## config.mk

```make
export PLATFORM = ihp-sg13g2
export DESIGN_NAME = rr_arb_mux_flat
export DESIGN_NICKNAME = d
export VERILOG_FILES = /design/src/rtl/rr_arb_mux_if.sv /design/src/rtl/rr_arb_mux.sv /design/src/flat_wrapper.sv
export SDC_FILE = /design/constraint.sdc
export NUM_CORES = 1
export LEC_CHECK = 0
export ABC_AREA = 0
export BUFFER_PORTS_ARGS = -buffer_cell sg13g2_buf_2
export CAP_MARGIN = 20
export CORE_ASPECT_RATIO = 0.7
export CORE_MARGIN = 18
export CORE_UTILIZATION = 30
export DETAILED_ROUTE_END_ITERATION = 16
export HOLD_SLACK_MARGIN = 0.03
export MAX_ROUTING_LAYER = Metal4
export PLACE_DENSITY_LB_ADDON = 0.2
export SLEW_MARGIN = 10
export SYNTH_ARGS = -nofsm -noshare
export SYNTH_HDL_FRONTEND = slang
export SYNTH_SLANG_ARGS = --single-unit
```

## constraint.sdc

```tcl
create_clock -name clk -period 1.68 [get_ports clk]
set_input_delay 0.42 -clock clk [delete_from_list [all_inputs] [get_ports clk]]
set_output_delay 0.42 -clock clk [all_outputs]
set_load 0.05 [all_outputs]
```

## src/rtl/rr_arb_mux_if.sv

```systemverilog
`default_nettype none
// ============================================================================
// Module      : rr_arb_mux_if
// Description : Channel/output handshake bundle for rr_arb_mux.
//               The master modport drives the inputs and the slave modport is the arbiter.
// Revision    : 1.0 - initial release
// ============================================================================
interface rr_arb_mux_if #(
    parameter int WIDTH = 32,
    parameter int N     = 4
);
    localparam int SW = (N > 1) ? $clog2(N) : 1;

    logic                 mode;
    logic [SW-1:0]        sel;
    logic [N*WIDTH-1:0]   in_data;
    logic [N-1:0]         in_valid;
    logic [N-1:0]         in_ready;
    logic [WIDTH-1:0]     out_data;
    logic                 out_valid;
    logic                 out_ready;
    logic [SW-1:0]        out_chan;

    modport master (
        output mode, sel, in_data, in_valid, out_ready,
        input  in_ready, out_data, out_valid, out_chan
    );

    modport slave (
        input  mode, sel, in_data, in_valid, out_ready,
        output in_ready, out_data, out_valid, out_chan
    );
endinterface
`default_nettype wire

```

## src/rtl/rr_arb_mux.sv

```systemverilog
`default_nettype none
// ============================================================================
// Module      : rr_arb_mux
// Description : N-channel mux with directed or round-robin arbitration feeding
//               a single registered output stage with valid/ready flow control.
// Revision    : 1.0 - initial release
// ============================================================================
module rr_arb_mux #(
    parameter int WIDTH = 32,
    parameter int N     = 4
) (
    input  logic           clk,
    input  logic           clrn,
    rr_arb_mux_if.slave    bus
);
    localparam int              SW         = (N > 1) ? $clog2(N) : 1;
    localparam logic [SW-1:0]   c_last_idx = SW'(N - 1);
    localparam logic [SW:0]     c_n        = (SW + 1)'(N);
    localparam logic [SW-1:0]   c_one      = SW'(1);

    logic [WIDTH-1:0]   w_chan_data [N];
    logic               w_dir_ok;
    logic               w_rr_ok;
    logic [SW-1:0]      w_rr_idx;
    logic [SW:0]        w_idx;
    logic               w_grant_ok;
    logic [SW-1:0]      w_grant;
    logic               w_load;
    logic               w_accept;
    logic [N-1:0]       w_ready;

    logic [WIDTH-1:0]   r_out_data;
    logic [SW-1:0]      r_out_chan;
    logic               r_out_valid;
    logic [SW-1:0]      r_ptr;

    genvar gi;
    generate
        for (gi = 0; gi < N; gi++) begin : g_unpack
            assign w_chan_data[gi] = bus.in_data[gi*WIDTH +: WIDTH];
        end
    endgenerate

    // Out-of-range select indices never grant, even when N is not a power of two.
    always_comb begin
        w_dir_ok = 1'b0;
        if (32'(bus.sel) < N) begin
            w_dir_ok = bus.in_valid[bus.sel];
        end
    end

    // Search ptr, ptr+1, ... modulo N; first valid channel wins.
    always_comb begin
        w_rr_ok  = 1'b0;
        w_rr_idx = '0;
        w_idx    = '0;
        for (int k = 0; k < N; k++) begin
            w_idx = {1'b0, r_ptr} + (SW + 1)'(k);
            if (w_idx >= c_n) begin
                w_idx = w_idx - c_n;
            end
            if (!w_rr_ok && bus.in_valid[w_idx[SW-1:0]]) begin
                w_rr_ok  = 1'b1;
                w_rr_idx = w_idx[SW-1:0];
            end
        end
    end

    assign w_grant_ok = bus.mode ? w_rr_ok  : w_dir_ok;
    assign w_grant    = bus.mode ? w_rr_idx : bus.sel;
    assign w_load     = ~r_out_valid | bus.out_ready;
    // Gating with clrn keeps in_ready low for the whole reset window.
    assign w_accept   = w_load & w_grant_ok & clrn;

    always_comb begin
        w_ready = '0;
        if (w_accept) begin
            w_ready[w_grant] = 1'b1;
        end
    end

    always_ff @(posedge clk or negedge clrn) begin
        if (!clrn) begin
            r_out_data  <= '0;
            r_out_chan  <= '0;
            r_out_valid <= 1'b0;
        end else if (w_load) begin
            if (w_grant_ok) begin
                r_out_data  <= w_chan_data[w_grant];
                r_out_chan  <= w_grant;
                r_out_valid <= 1'b1;
            end else begin
                r_out_valid <= 1'b0;
            end
        end
    end

    // The served channel becomes lowest priority on the next search.
    always_ff @(posedge clk or negedge clrn) begin
        if (!clrn) begin
            r_ptr <= '0;
        end else if (w_load && w_grant_ok && bus.mode) begin
            r_ptr <= (w_grant == c_last_idx) ? '0 : w_grant + c_one;
        end
    end

    assign bus.in_ready  = w_ready;
    assign bus.out_data  = r_out_data;
    assign bus.out_chan  = r_out_chan;
    assign bus.out_valid = r_out_valid;
endmodule
`default_nettype wire
```

## src/flat_wrapper.sv

```systemverilog
// flat-port wrapper written by rule: the top's interface ports become plain ports
module rr_arb_mux_flat 
#(
    parameter int WIDTH = 32,
    parameter int N     = 4
)
  (clk, clrn, bus_mode, bus_sel, bus_in_data, bus_in_valid, bus_out_ready, bus_in_ready, bus_out_data, bus_out_valid, bus_out_chan);
  rr_arb_mux_if #(.WIDTH(WIDTH), .N(N)) bus_i ();
  input  logic clk;
  input  logic clrn;
  input wire logic [$bits(bus_i.mode)-1:0] bus_mode;
  input wire logic [$bits(bus_i.sel)-1:0] bus_sel;
  input wire logic [$bits(bus_i.in_data)-1:0] bus_in_data;
  input wire logic [$bits(bus_i.in_valid)-1:0] bus_in_valid;
  input wire logic [$bits(bus_i.out_ready)-1:0] bus_out_ready;
  output wire logic [$bits(bus_i.in_ready)-1:0] bus_in_ready;
  output wire logic [$bits(bus_i.out_data)-1:0] bus_out_data;
  output wire logic [$bits(bus_i.out_valid)-1:0] bus_out_valid;
  output wire logic [$bits(bus_i.out_chan)-1:0] bus_out_chan;
  assign bus_i.mode = bus_mode;
  assign bus_i.sel = bus_sel;
  assign bus_i.in_data = bus_in_data;
  assign bus_i.in_valid = bus_in_valid;
  assign bus_i.out_ready = bus_out_ready;
  assign bus_in_ready = bus_i.in_ready;
  assign bus_out_data = bus_i.out_data;
  assign bus_out_valid = bus_i.out_valid;
  assign bus_out_chan = bus_i.out_chan;
  rr_arb_mux #(.WIDTH(WIDTH), .N(N)) u_core (.clk(clk), .clrn(clrn), .bus(bus_i));
endmodule
```

==> flow_metrics.env, run 1 <==
export IMPL_place_ws_ns=-0.09742
export IMPL_routedWlPerCell_um=34.70
export IMPL_fanout_violations=0
export IMPL_worstPathMaxFanout=6
export IMPL_ff2ff_setup_slack_ns=0.08
export IMPL_grt_usage_pct=9.782
export IMPL_ios=177
export IMPL_power_density_nw_per_um2=632.7
export IMPL_hp_class="reg -> reg"
export IMPL_syn_num_nets=295
export IMPL_cts_htree_levels=3
export IMPL_dr_pass1_iters=4
export IMPL_status="complete, but fails checks"
export IMPL_worst_setup_path_start_kind="input pin"
export IMPL_clockBufferDepth=2
export IMPL_chipHeight_um=135
export IMPL_cts_made_buffers=9
export IMPL_final_nets=512
export IMPL_drive_above_1_share_pct=54.93
export IMPL_grt_pass1_wl_um=18220
export IMPL_tritoncts="built"
export IMPL_clk_pin_slew_worst_paths_ns=0.03
export IMPL_combPwrFrac_pct=42.8
export IMPL_power_internal_uw=2847
export IMPL_fin_crit_ns=1.747
export IMPL_ys_seq_area_share_pct=43.15
export IMPL_p_clk_share_pct=15.4
export IMPL_max_freq_mhz=572.4
export IMPL_worstMarginPinSlew_ns=0.2358
export IMPL_place_detailed_hpwl_um=10910
export IMPL_rows=25
export IMPL_drt_iter0_markers=138
export IMPL_initial_core_util_pct=31.50
export IMPL_vdd_drop_max_mv=6.784
export IMPL_grt_overflow=0
export IMPL_whs_ns=0.2906
export IMPL_finalSetupViolations=14
export IMPL_core_area_um2=13340
export IMPL_tapCellCount=0
export IMPL_fin_worst_skew_ns=0.002970
export IMPL_hold_violations=0
export IMPL_ys_types=20
export IMPL_critPathKind="in -> out"
export IMPL_ys_warnings_count=1
export IMPL_syn_area_um2=4200
export IMPL_die_area_um2=23950
export IMPL_synth_seq_cells=37
export IMPL_crit_path_end_kind="output port"
export IMPL_p_sw_uw=1268
export IMPL_antenna_found_initial=0
export IMPL_root_buffer="buf_8"
export IMPL_place_congestion=0.7729
export IMPL_post_route_period_util_pct=104.0
export IMPL_insertion_delay_ns=0.17
export IMPL_drc_errors=0
export IMPL_cts_sinks=37
export IMPL_die_w_um=177.4
export IMPL_synth_cells=157
export IMPL_relSlewSlack_pct=90.60
export IMPL_area_growth_pct=54.86
export IMPL_grt_max_degree=9
export IMPL_wl_metal4_um=173
export IMPL_syn_avg_cell_area_um2=26.75
export IMPL_wl_um=13010
export IMPL_io_buffers=176
export IMPL_netlist_top_cells_area="dfrbpq_1 43%, mux4_1 30%, mux2_1 15%, o21ai_1 1.7%, buf_8 1.7%"
export IMPL_rsz0062_at_grt="true"
export IMPL_final_antenna_net_count=0
export IMPL_synth_area_leader_cell="dfrbpq_1"
export IMPL_diodes=0
export IMPL_num_vias=2150
export IMPL_power_uw=4115
export IMPL_swShare_pct=30.81
export IMPL_arrival_ns=1.33
export IMPL_violations="negative setup slack"
export IMPL_drt_metal2_wl_um=6120
export IMPL_vias_per_cell=5.733
export IMPL_p_leak_uw=0.4876
export IMPL_cp_required_ns=1.26
export IMPL_pwr_share_seq_pct=41.8
export IMPL_synth_top_area_share_pct=43.15
export IMPL_max_cap_viol_count=0
export IMPL_postLayoutCoreUtil_pct=48.78
export IMPL_timing_final_ws_setup_ns=-0.06689
export IMPL_highest_layer="Metal4"
export IMPL_grt_pass1_vias=2508
export IMPL_dr_wl_metal3_um=6721
export IMPL_slew_violations=0
==> cells by family after synthesis <==
logic type | after synthesis | synth area share, %
AOI/OAI and AO/OA | 14 | 3.110
xor gates and xnor gates | 1 | 0.3456
buffers and inverters | 13 | 3.499
DFF | 37 | 43.15
muxes | 67 | 44.62
and+or+nand+nor | 25 | 5.270
==> routing by layer <==
metal   vias up  track usage, %
Metal1     1122               -
Metal2     1006           15.00
Metal3       22           13.23
Metal4        0               0
Metal5        -               -
==> worst paths after layout <==
kind                                             start  cells after the start                       to
max in group asynchronous                         clrn                      3  u_core.bus.out_data[21]
worst max register to register         u_core.r_ptr[1]                     10  u_core.bus.out_data[17]
worst min-delay path            u_core.bus.out_chan[0]                      2   u_core.bus.out_chan[0]
worst min register to register  u_core.bus.out_chan[0]                      2   u_core.bus.out_chan[0]
worst max-delay path                   bus_in_valid[2]                      8          bus_in_ready[0]
min in group asynchronous                         clrn                      1   u_core.bus.out_data[2]
==> sequential cells by signal, summed over array words and instances, names as in the netlist <==
name	flops
u_core.bus.out_chan	2
u_core.r_ptr	2
u_core.bus.out_valid	1
u_core.bus.out_data	32
==> layout make-up <==
cell class	count	area, um^2
timing repair buffer	218	2181
clock inverter	3	16.33
inverter	1	5.443
sequential	37	1814
fill	742	6831
clock buffer	9	212.3
multi-input combinational	107	2275
==> timing repair <==
action / CTS / global route
setup buffers: 2 / 2
pin swaps: 2 / 9
gates resized for setup: 8 / 16
endpoints found under the hold margin: 0 / 0
gates cloned: 0 / 0
setup endpoints to repair: 4 / 23
hold buffers: 0 / 0
==> synth_stat cells <==
cell	count
a21o_1	1
a21oi_1	5
and2_1	1
buf_1	6
buf_2	3
buf_8	3
dfrbpq_1	37
inv_1	1
mux2_1	34
mux4_1	33
nand2_1	6
nand2b_1	7
nand3b_1	1
nor2_1	2
nor2b_1	3
nor3_1	2
o21ai_1	8
or2_1	2
or4_1	1
xor2_1	1
==> placed cells by master, fill, tap and decap left out <==
master,instances
a21o_1,1
a21oi_1,3
a21oi_2,2
and2_1,1
buf_1,30
buf_16,2
buf_2,172
buf_4,2
buf_8,21
dfrbpq_1,36
dfrbpq_2,1
inv_1,4
mux2_1,34
mux4_1,33
nand2_1,5
nand2_2,1
nand2b_1,6
nand2b_2,1
nand3b_1,1
nor2_2,2
nor2b_1,1
nor2b_2,2
nor3_1,2
o21ai_1,8
or2_1,2
or4_1,1
xor2_1,1
==> worst max-delay path, cell delays in order <==
cell,delay [ns]
buf_4,0.08
nand2b_1,0.06
o21ai_1,0.13
o21ai_1,0.12
o21ai_1,0.15
buf_2,0.14
nor2b_2,0.13
buf_8,0.10
==> power groups by stage <==
stage	Sequential (uW)	Combinational, uW	Clock, uW
finish	1720	1760	636
global placement	1730	1720	0
floorplan	2190	728	0
global route	1750	1850	688
detailed placement	1720	1730	0
CTS	1720	1740	649
==> stage by stage <==
stage | area, um^2 | instances | TNS, ns
final | 6505 | 375 | -0.4681
after global routing | 6505 | 375 | -1.826
after CTS | 6356 | 373 | 0
after detailed placement | 6055 | 359 | -1.757
after global placement | 6055 | 359 | -1.046
after floorplan | 4260 | 157 | 0
Power figures use the tool's default switching activity.
==> run 2, diff against run 1 <==
Settings changed: CELL_PAD_IN_SITES_DETAIL_PLACEMENT from default to 1, CELL_PAD_IN_SITES_GLOBAL_PLACEMENT from default to 2, CORE_UTILIZATION 30 to 28, PLACE_DENSITY_LB_ADDON 0.2 to 0.1.
==> run 2 against run 1 <==
Effect of this change: the run now ends clean; via count grew 1.0%; final cell count grew 6.7%; worst setup slack gained 0.085 ns; non-clock buffer count grew 25; power grew 4.0%; critical path depth is the same; worst hold slack lost 0.0050 ns; utilization shrank 1.2 points; first-iteration DRC count shrank 40%; register-to-register slack gained 0.06 ns.
==> flow_metrics.env, run 2 (synthesized netlist as in run 1, its figures left out) <==
export IMPL_status="complete, no violations"
export IMPL_fin_crit_ns=1.661
export IMPL_worstMarginPinSlew_ns=0.2322
export IMPL_postLayoutCoreUtil_pct=47.58
export IMPL_cp_slowest_cell="mux4_1"
export IMPL_rows=26
export IMPL_crit_path_end_kind="output port"
export IMPL_wl_um=13900
export IMPL_tapCellCount=0
export IMPL_grt_pass1_wl_um=19940
export IMPL_clk_pin_slew_worst_paths_ns=0.03
export IMPL_largest_reg_flops=32
export IMPL_finalSetupViolations=0
export IMPL_final_nets=537
export IMPL_layout_commonest_cell="buf_2"
export IMPL_vias_per_cell=5.430
export IMPL_place_detailed_hpwl_um=11710
export IMPL_initial_core_util_pct=29.29
export IMPL_hold_violations=0
export IMPL_chipHeight_um=138.5
export IMPL_hp_class="reg -> reg"
export IMPL_cts_sinks=37
export IMPL_grt_pass1_vias=2603
export IMPL_worstPathMaxFanout=2
export IMPL_core_area_um2=14340
export IMPL_cts_htree_levels=3
export IMPL_area_growth_pct=62.46
export IMPL_fanout_violations=0
export IMPL_worst_setup_path_start_kind="input pin"
export IMPL_die_w_um=182.4
export IMPL_hold_buffers=0
export IMPL_antenna_found_initial=0
export IMPL_fillers=962
export IMPL_place_ws_ns=-0.08990
export IMPL_root_buffer="buf_8"
export IMPL_dr_pass1_iters=3
export IMPL_clockBufferDepth=2
export IMPL_routedWlPerCell_um=34.75
export IMPL_critPathKind="in -> out"
export IMPL_grt_overflow=0
export IMPL_grt_max_degree=9
export IMPL_num_vias=2172
export IMPL_wl_metal4_um=0
export IMPL_power_density_nw_per_um2=627.0
export IMPL_relSlewSlack_pct=90.74
export IMPL_timing_final_ws_setup_ns=0.01861
export IMPL_drt_iter0_markers=83
export IMPL_post_route_period_util_pct=98.89
export IMPL_highest_layer="Metal3"
export IMPL_stdcell_count=400
export IMPL_final_antenna_net_count=0
export IMPL_cp_required_ns=1.26
export IMPL_p_leak_uw=0.4919
export IMPL_vdd_drop_max_mv=4.369
export IMPL_ios=177
export IMPL_multi_input_area_um2=2286
export IMPL_dr_wl_metal3_um=6707
export IMPL_seq_area_um2=1814
export IMPL_rsz0062_at_grt="true"
export IMPL_diodes=0
export IMPL_drive_above_1_share_pct=53.75
export IMPL_max_cap_viol_count=0
export IMPL_cts_made_buffers=9
export IMPL_slowest_delay_ns=0.18
export IMPL_insertion_delay_ns=0.17
export IMPL_die_area_um2=25260
export IMPL_layout_common_cells="173 x buf_2, 49 x buf_1, 36 x dfrbpq_1"
export IMPL_drc_errors=0
export IMPL_grt_usage_pct=10.12
export IMPL_placedCellCount=360
export IMPL_crit_chain="buf_16, mux4_1, mux2_1, and2_2, nand2_2, nand2b_2, nor2_2, buf_8"
export IMPL_slew_violations=0
export IMPL_place_congestion=0.7366
export IMPL_drt_metal2_wl_um=7193
export IMPL_fin_worst_skew_ns=0.002630
export IMPL_arrival_ns=1.24
export IMPL_tritoncts="built"
export IMPL_io_buffers=176
export IMPL_max_freq_mhz=601.9
[run 2: where the power goes]
part | total, uW | switching [uW] | internal, uW
clock | 645 | 246 | 398
combinational | 1910 | 966 | 949
sequential | 1720 | 115 | 1600
[run 2: cell type report]
class	instances	share of cell area (%)
Sequential cell	37	26.59
Clock inverter	3	0.2393
Multi-Input combinational cell	107	33.50
Inverter	1	0.07977
Clock buffer	9	3.111
Timing Repair Buffer	243	36.48
[run 2: routing by layer]
layer,track usage (%),vias up
Metal1,-,1172
Metal2,17.09,1000
Metal3,12.54,0
Metal4,0,0
Metal5,-,-
[run 2: what timing repair did]
item | CTS | global route
cloned | 0 | 0
resized for setup | 12 | 16
endpoints found under the setup margin | 4 | 23
pin swaps | 5 | 9
setup buffers | 19 | 15
[run 2: final timing paths]
| check | slack [ns] | end | from | cells past startpoint |
|---|---|---|---|---|
| setup / recovery | 0.02 | bus_in_ready[3] | bus_sel[0] | 8 |
| hold / removal | 0.29 | u_core.bus.out_chan[0] | u_core.bus.out_chan[0] | 2 |
| setup reg to reg | 0.14 | u_core.bus.out_chan[0] | u_core.r_ptr[1] | 15 |
| hold reg to reg | 0.29 | u_core.bus.out_chan[0] | u_core.bus.out_chan[0] | 2 |
| max in group asynchronous | 0.50 | u_core.bus.out_data[14] | clrn | 4 |
| min in group asynchronous | 0.45 | u_core.bus.out_valid | clrn | 1 |
[run 2: critical path, delay by kind of cell]
kind	cells	cell delay, ns
buf+inv	2	0.16
mux	2	0.28
simple gates	4	0.37
[run 2: metrics by stage]
step                instance area [um^2]  total power [uW]  hold slack, ns  TNS (ns)
floorplan                           4260              2916          0.2913         0
global placement                    6174              3523          0.2745    -1.260
detailed placement                  6174              3528          0.2775    -1.863
CTS                                 6630              4265          0.2871         0
global route                        6824              4466          0.3094   -0.1866
finish                              6824              4279          0.2856         0
==> run 3, diff against run 2 <==
Settings changed: CTS_CLUSTER_SIZE from default to 6, GPL_ROUTABILITY_DRIVEN from default to 0, REMOVE_ABC_BUFFERS from default to 1.
==> run 3 against run 2 <==
Effect of this change: the run now ends with negative setup slack unresolved; worst hold slack got worse by 0.0035 ns; fmax shrank 4.8%; register-to-register slack got worse by 0.14 ns; count of clock-buffer cells in the layout unchanged; wire length decreased by 7.0%; utilization decreased by 1.4 points; sequential share of layout area rose by 0.79 points; sequential power hardly changed; clock power about the same.
==> flow_metrics.env, run 3 (synthesized netlist as in run 1, its figures left out) <==
export IMPL_grt_usage_pct=9.399
export IMPL_crit_path_end_kind="output port"
export IMPL_power_density_nw_per_um2=630.6
export IMPL_cp_required_ns=1.26
export IMPL_tapCellCount=0
export IMPL_antenna_found_initial=0
export IMPL_insertion_delay_ns=0.17
export IMPL_cts_made_buffers=9
export IMPL_status="complete, but fails checks"
export IMPL_drt_metal2_wl_um=6256
export IMPL_rr_endpoint="u_core.bus.out_data[27]"
export IMPL_hold_depth=2
export IMPL_r2r_start="u_core.r_ptr[1]"
export IMPL_cts_htree_levels=3
export IMPL_clockBufferDepth=2
export IMPL_vdd_drop_max_mv=8.995
export IMPL_max_freq_mhz=573.1
export IMPL_area_growth_pct=57.62
export IMPL_die_w_um=182.4
export IMPL_grt_overflow=0
export IMPL_ios=177
export IMPL_chipHeight_um=138.5
export IMPL_timing_final_ws_setup_ns=-0.06483
export IMPL_violations="negative setup slack"
export IMPL_fin_area_um2=6621
export IMPL_dr_pass1_iters=4
export IMPL_core_area_um2=14340
export IMPL_wl_um=12920
export IMPL_power_uw=4175
export IMPL_max_cap_viol_count=0
export IMPL_fanout_violations=0
export IMPL_arrival_ns=1.32
export IMPL_num_vias=2075
export IMPL_drive_above_1_share_pct=56.84
export IMPL_fin_crit_ns=1.745
export IMPL_initial_core_util_pct=29.29
export IMPL_dr_wl_metal3_um=6659
export IMPL_fin_worst_skew_ns=0.003710
export IMPL_worst_setup_path_start_kind="input pin"
export IMPL_grt_pass1_vias=2483
export IMPL_place_ws_ns=-0.1227
export IMPL_ff2ff_setup_slack_ns=0
export IMPL_grt_pass1_wl_um=18690
export IMPL_hp_start="u_core.bus.out_chan[0]"
export IMPL_grt_max_degree=9
export IMPL_layout_common_cells="177 x buf_2, 37 x dfrbpq_1, 34 x mux2_1"
export IMPL_drt_iter0_markers=102
export IMPL_diodes=0
export IMPL_rr_worst_depth=11
export IMPL_layout_commonest_cell="buf_2"
export IMPL_worstMarginPinSlew_ns=0.2400
export IMPL_vias_per_cell=5.563
export IMPL_finalSetupViolations=21
export IMPL_whs_ns=0.2821
export IMPL_clk_pin_slew_worst_paths_ns=0.03
export IMPL_routedWlPerCell_um=34.64
export IMPL_wl_metal4_um=6
export IMPL_hold_violations=0
export IMPL_die_area_um2=25260
export IMPL_tritoncts="built"
export IMPL_p_leak_uw=0.5080
export IMPL_place_detailed_hpwl_um=10630
export IMPL_largest_reg_flops=32
export IMPL_hold_path_end="u_core.bus.out_chan[0]"
export IMPL_stdcell_count=373
export IMPL_drc_errors=0
export IMPL_fillers=950
export IMPL_post_route_period_util_pct=103.9
export IMPL_hp_class="reg -> reg"
export IMPL_rsz0062_at_grt="true"
export IMPL_io_buffers=176
export IMPL_final_nets=510
export IMPL_critPathKind="in -> out"
export IMPL_placed_area_um2=6067
export IMPL_root_buffer="buf_8"
export IMPL_worstPathMaxFanout=5
export IMPL_rows=26
export IMPL_final_antenna_net_count=0
export IMPL_cts_sinks=37
export IMPL_slew_violations=0
export IMPL_relSlewSlack_pct=90.43
export IMPL_placedCellCount=355
-- run 3: changes by cell type in the layout (fill, tap and decap cells not counted), moves of 2 or more --
cell,change
buf_4,-2
buf_8,-4
buf_1,-27
buf_16,+2
buf_2,+4
-- run 3: worst max-delay path, cell delays in order --
cell	delay, ns
buf_16	0.06
buf_1	0.07
buf_1	0.07
nand2b_1	0.03
a21o_1	0.08
a21oi_2	0.06
o21ai_1	0.18
buf_8	0.13
nor2b_2	0.12
buf_8	0.11
-- run 3: per-stage QoR --
step / util (%) / TNS, ns
5_1_grt: 46.17 / -2.970
4_1_cts: 45.64 / -0.1734
2_1_floorplan: - / -85.74
3_5_place_dp: 42.31 / -2.932
6_report: 46.17 / -0.6400
3_3_place_gp: 42.31 / -2.031
-- run 3: cell type report --
class / instances / area [um^2] / area share (%)
Timing Repair Buffer: 216 / 2297 / 34.69
Multi-Input combinational cell: 107 / 2277 / 34.39
Sequential cell: 37 / 1813 / 27.38
Clock buffer: 9 / 212.3 / 3.206
Clock inverter: 3 / 16.33 / 0.2466
Inverter: 1 / 5.443 / 0.08221
-- run 3: worst max-delay path by stage --
stage / start / endpoint / cells after the start
after global routing: bus_in_valid[1] / bus_in_ready[2] / 8
after CTS: bus_in_valid[1] / bus_in_ready[2] / 8
after detailed placement: bus_sel[0] / u_core.bus.out_data[2] / 8
after floorplan: bus_in_valid[1] / bus_in_ready[1] / 5
after global placement: bus_sel[0] / u_core.bus.out_data[7] / 8
final: bus_in_valid[1] / bus_in_ready[2] / 10
-- run 3: timing repair --
action,4_1_cts,5_1_grt
pin swaps,4,7
endpoints found under the setup margin,4,36
setup buffers,7,3
hold buffers,0,0
resized for setup,24,13
-- run 3: per-layer routing --
layer   global-route usage (%)  share of wire, %  vias up
Metal1                       -                 -     1115
Metal2                   15.09                48      958
Metal3                   12.24                52        2
Metal4                       0             0.046        0
Metal5                       -                 0        -
-- run 3: report_power, final --
group / total, uW / switching [uW] / internal (uW)
logic: 1820 / 921 / 895
registers: 1720 / 114 / 1600
clock network: 643 / 244 / 398
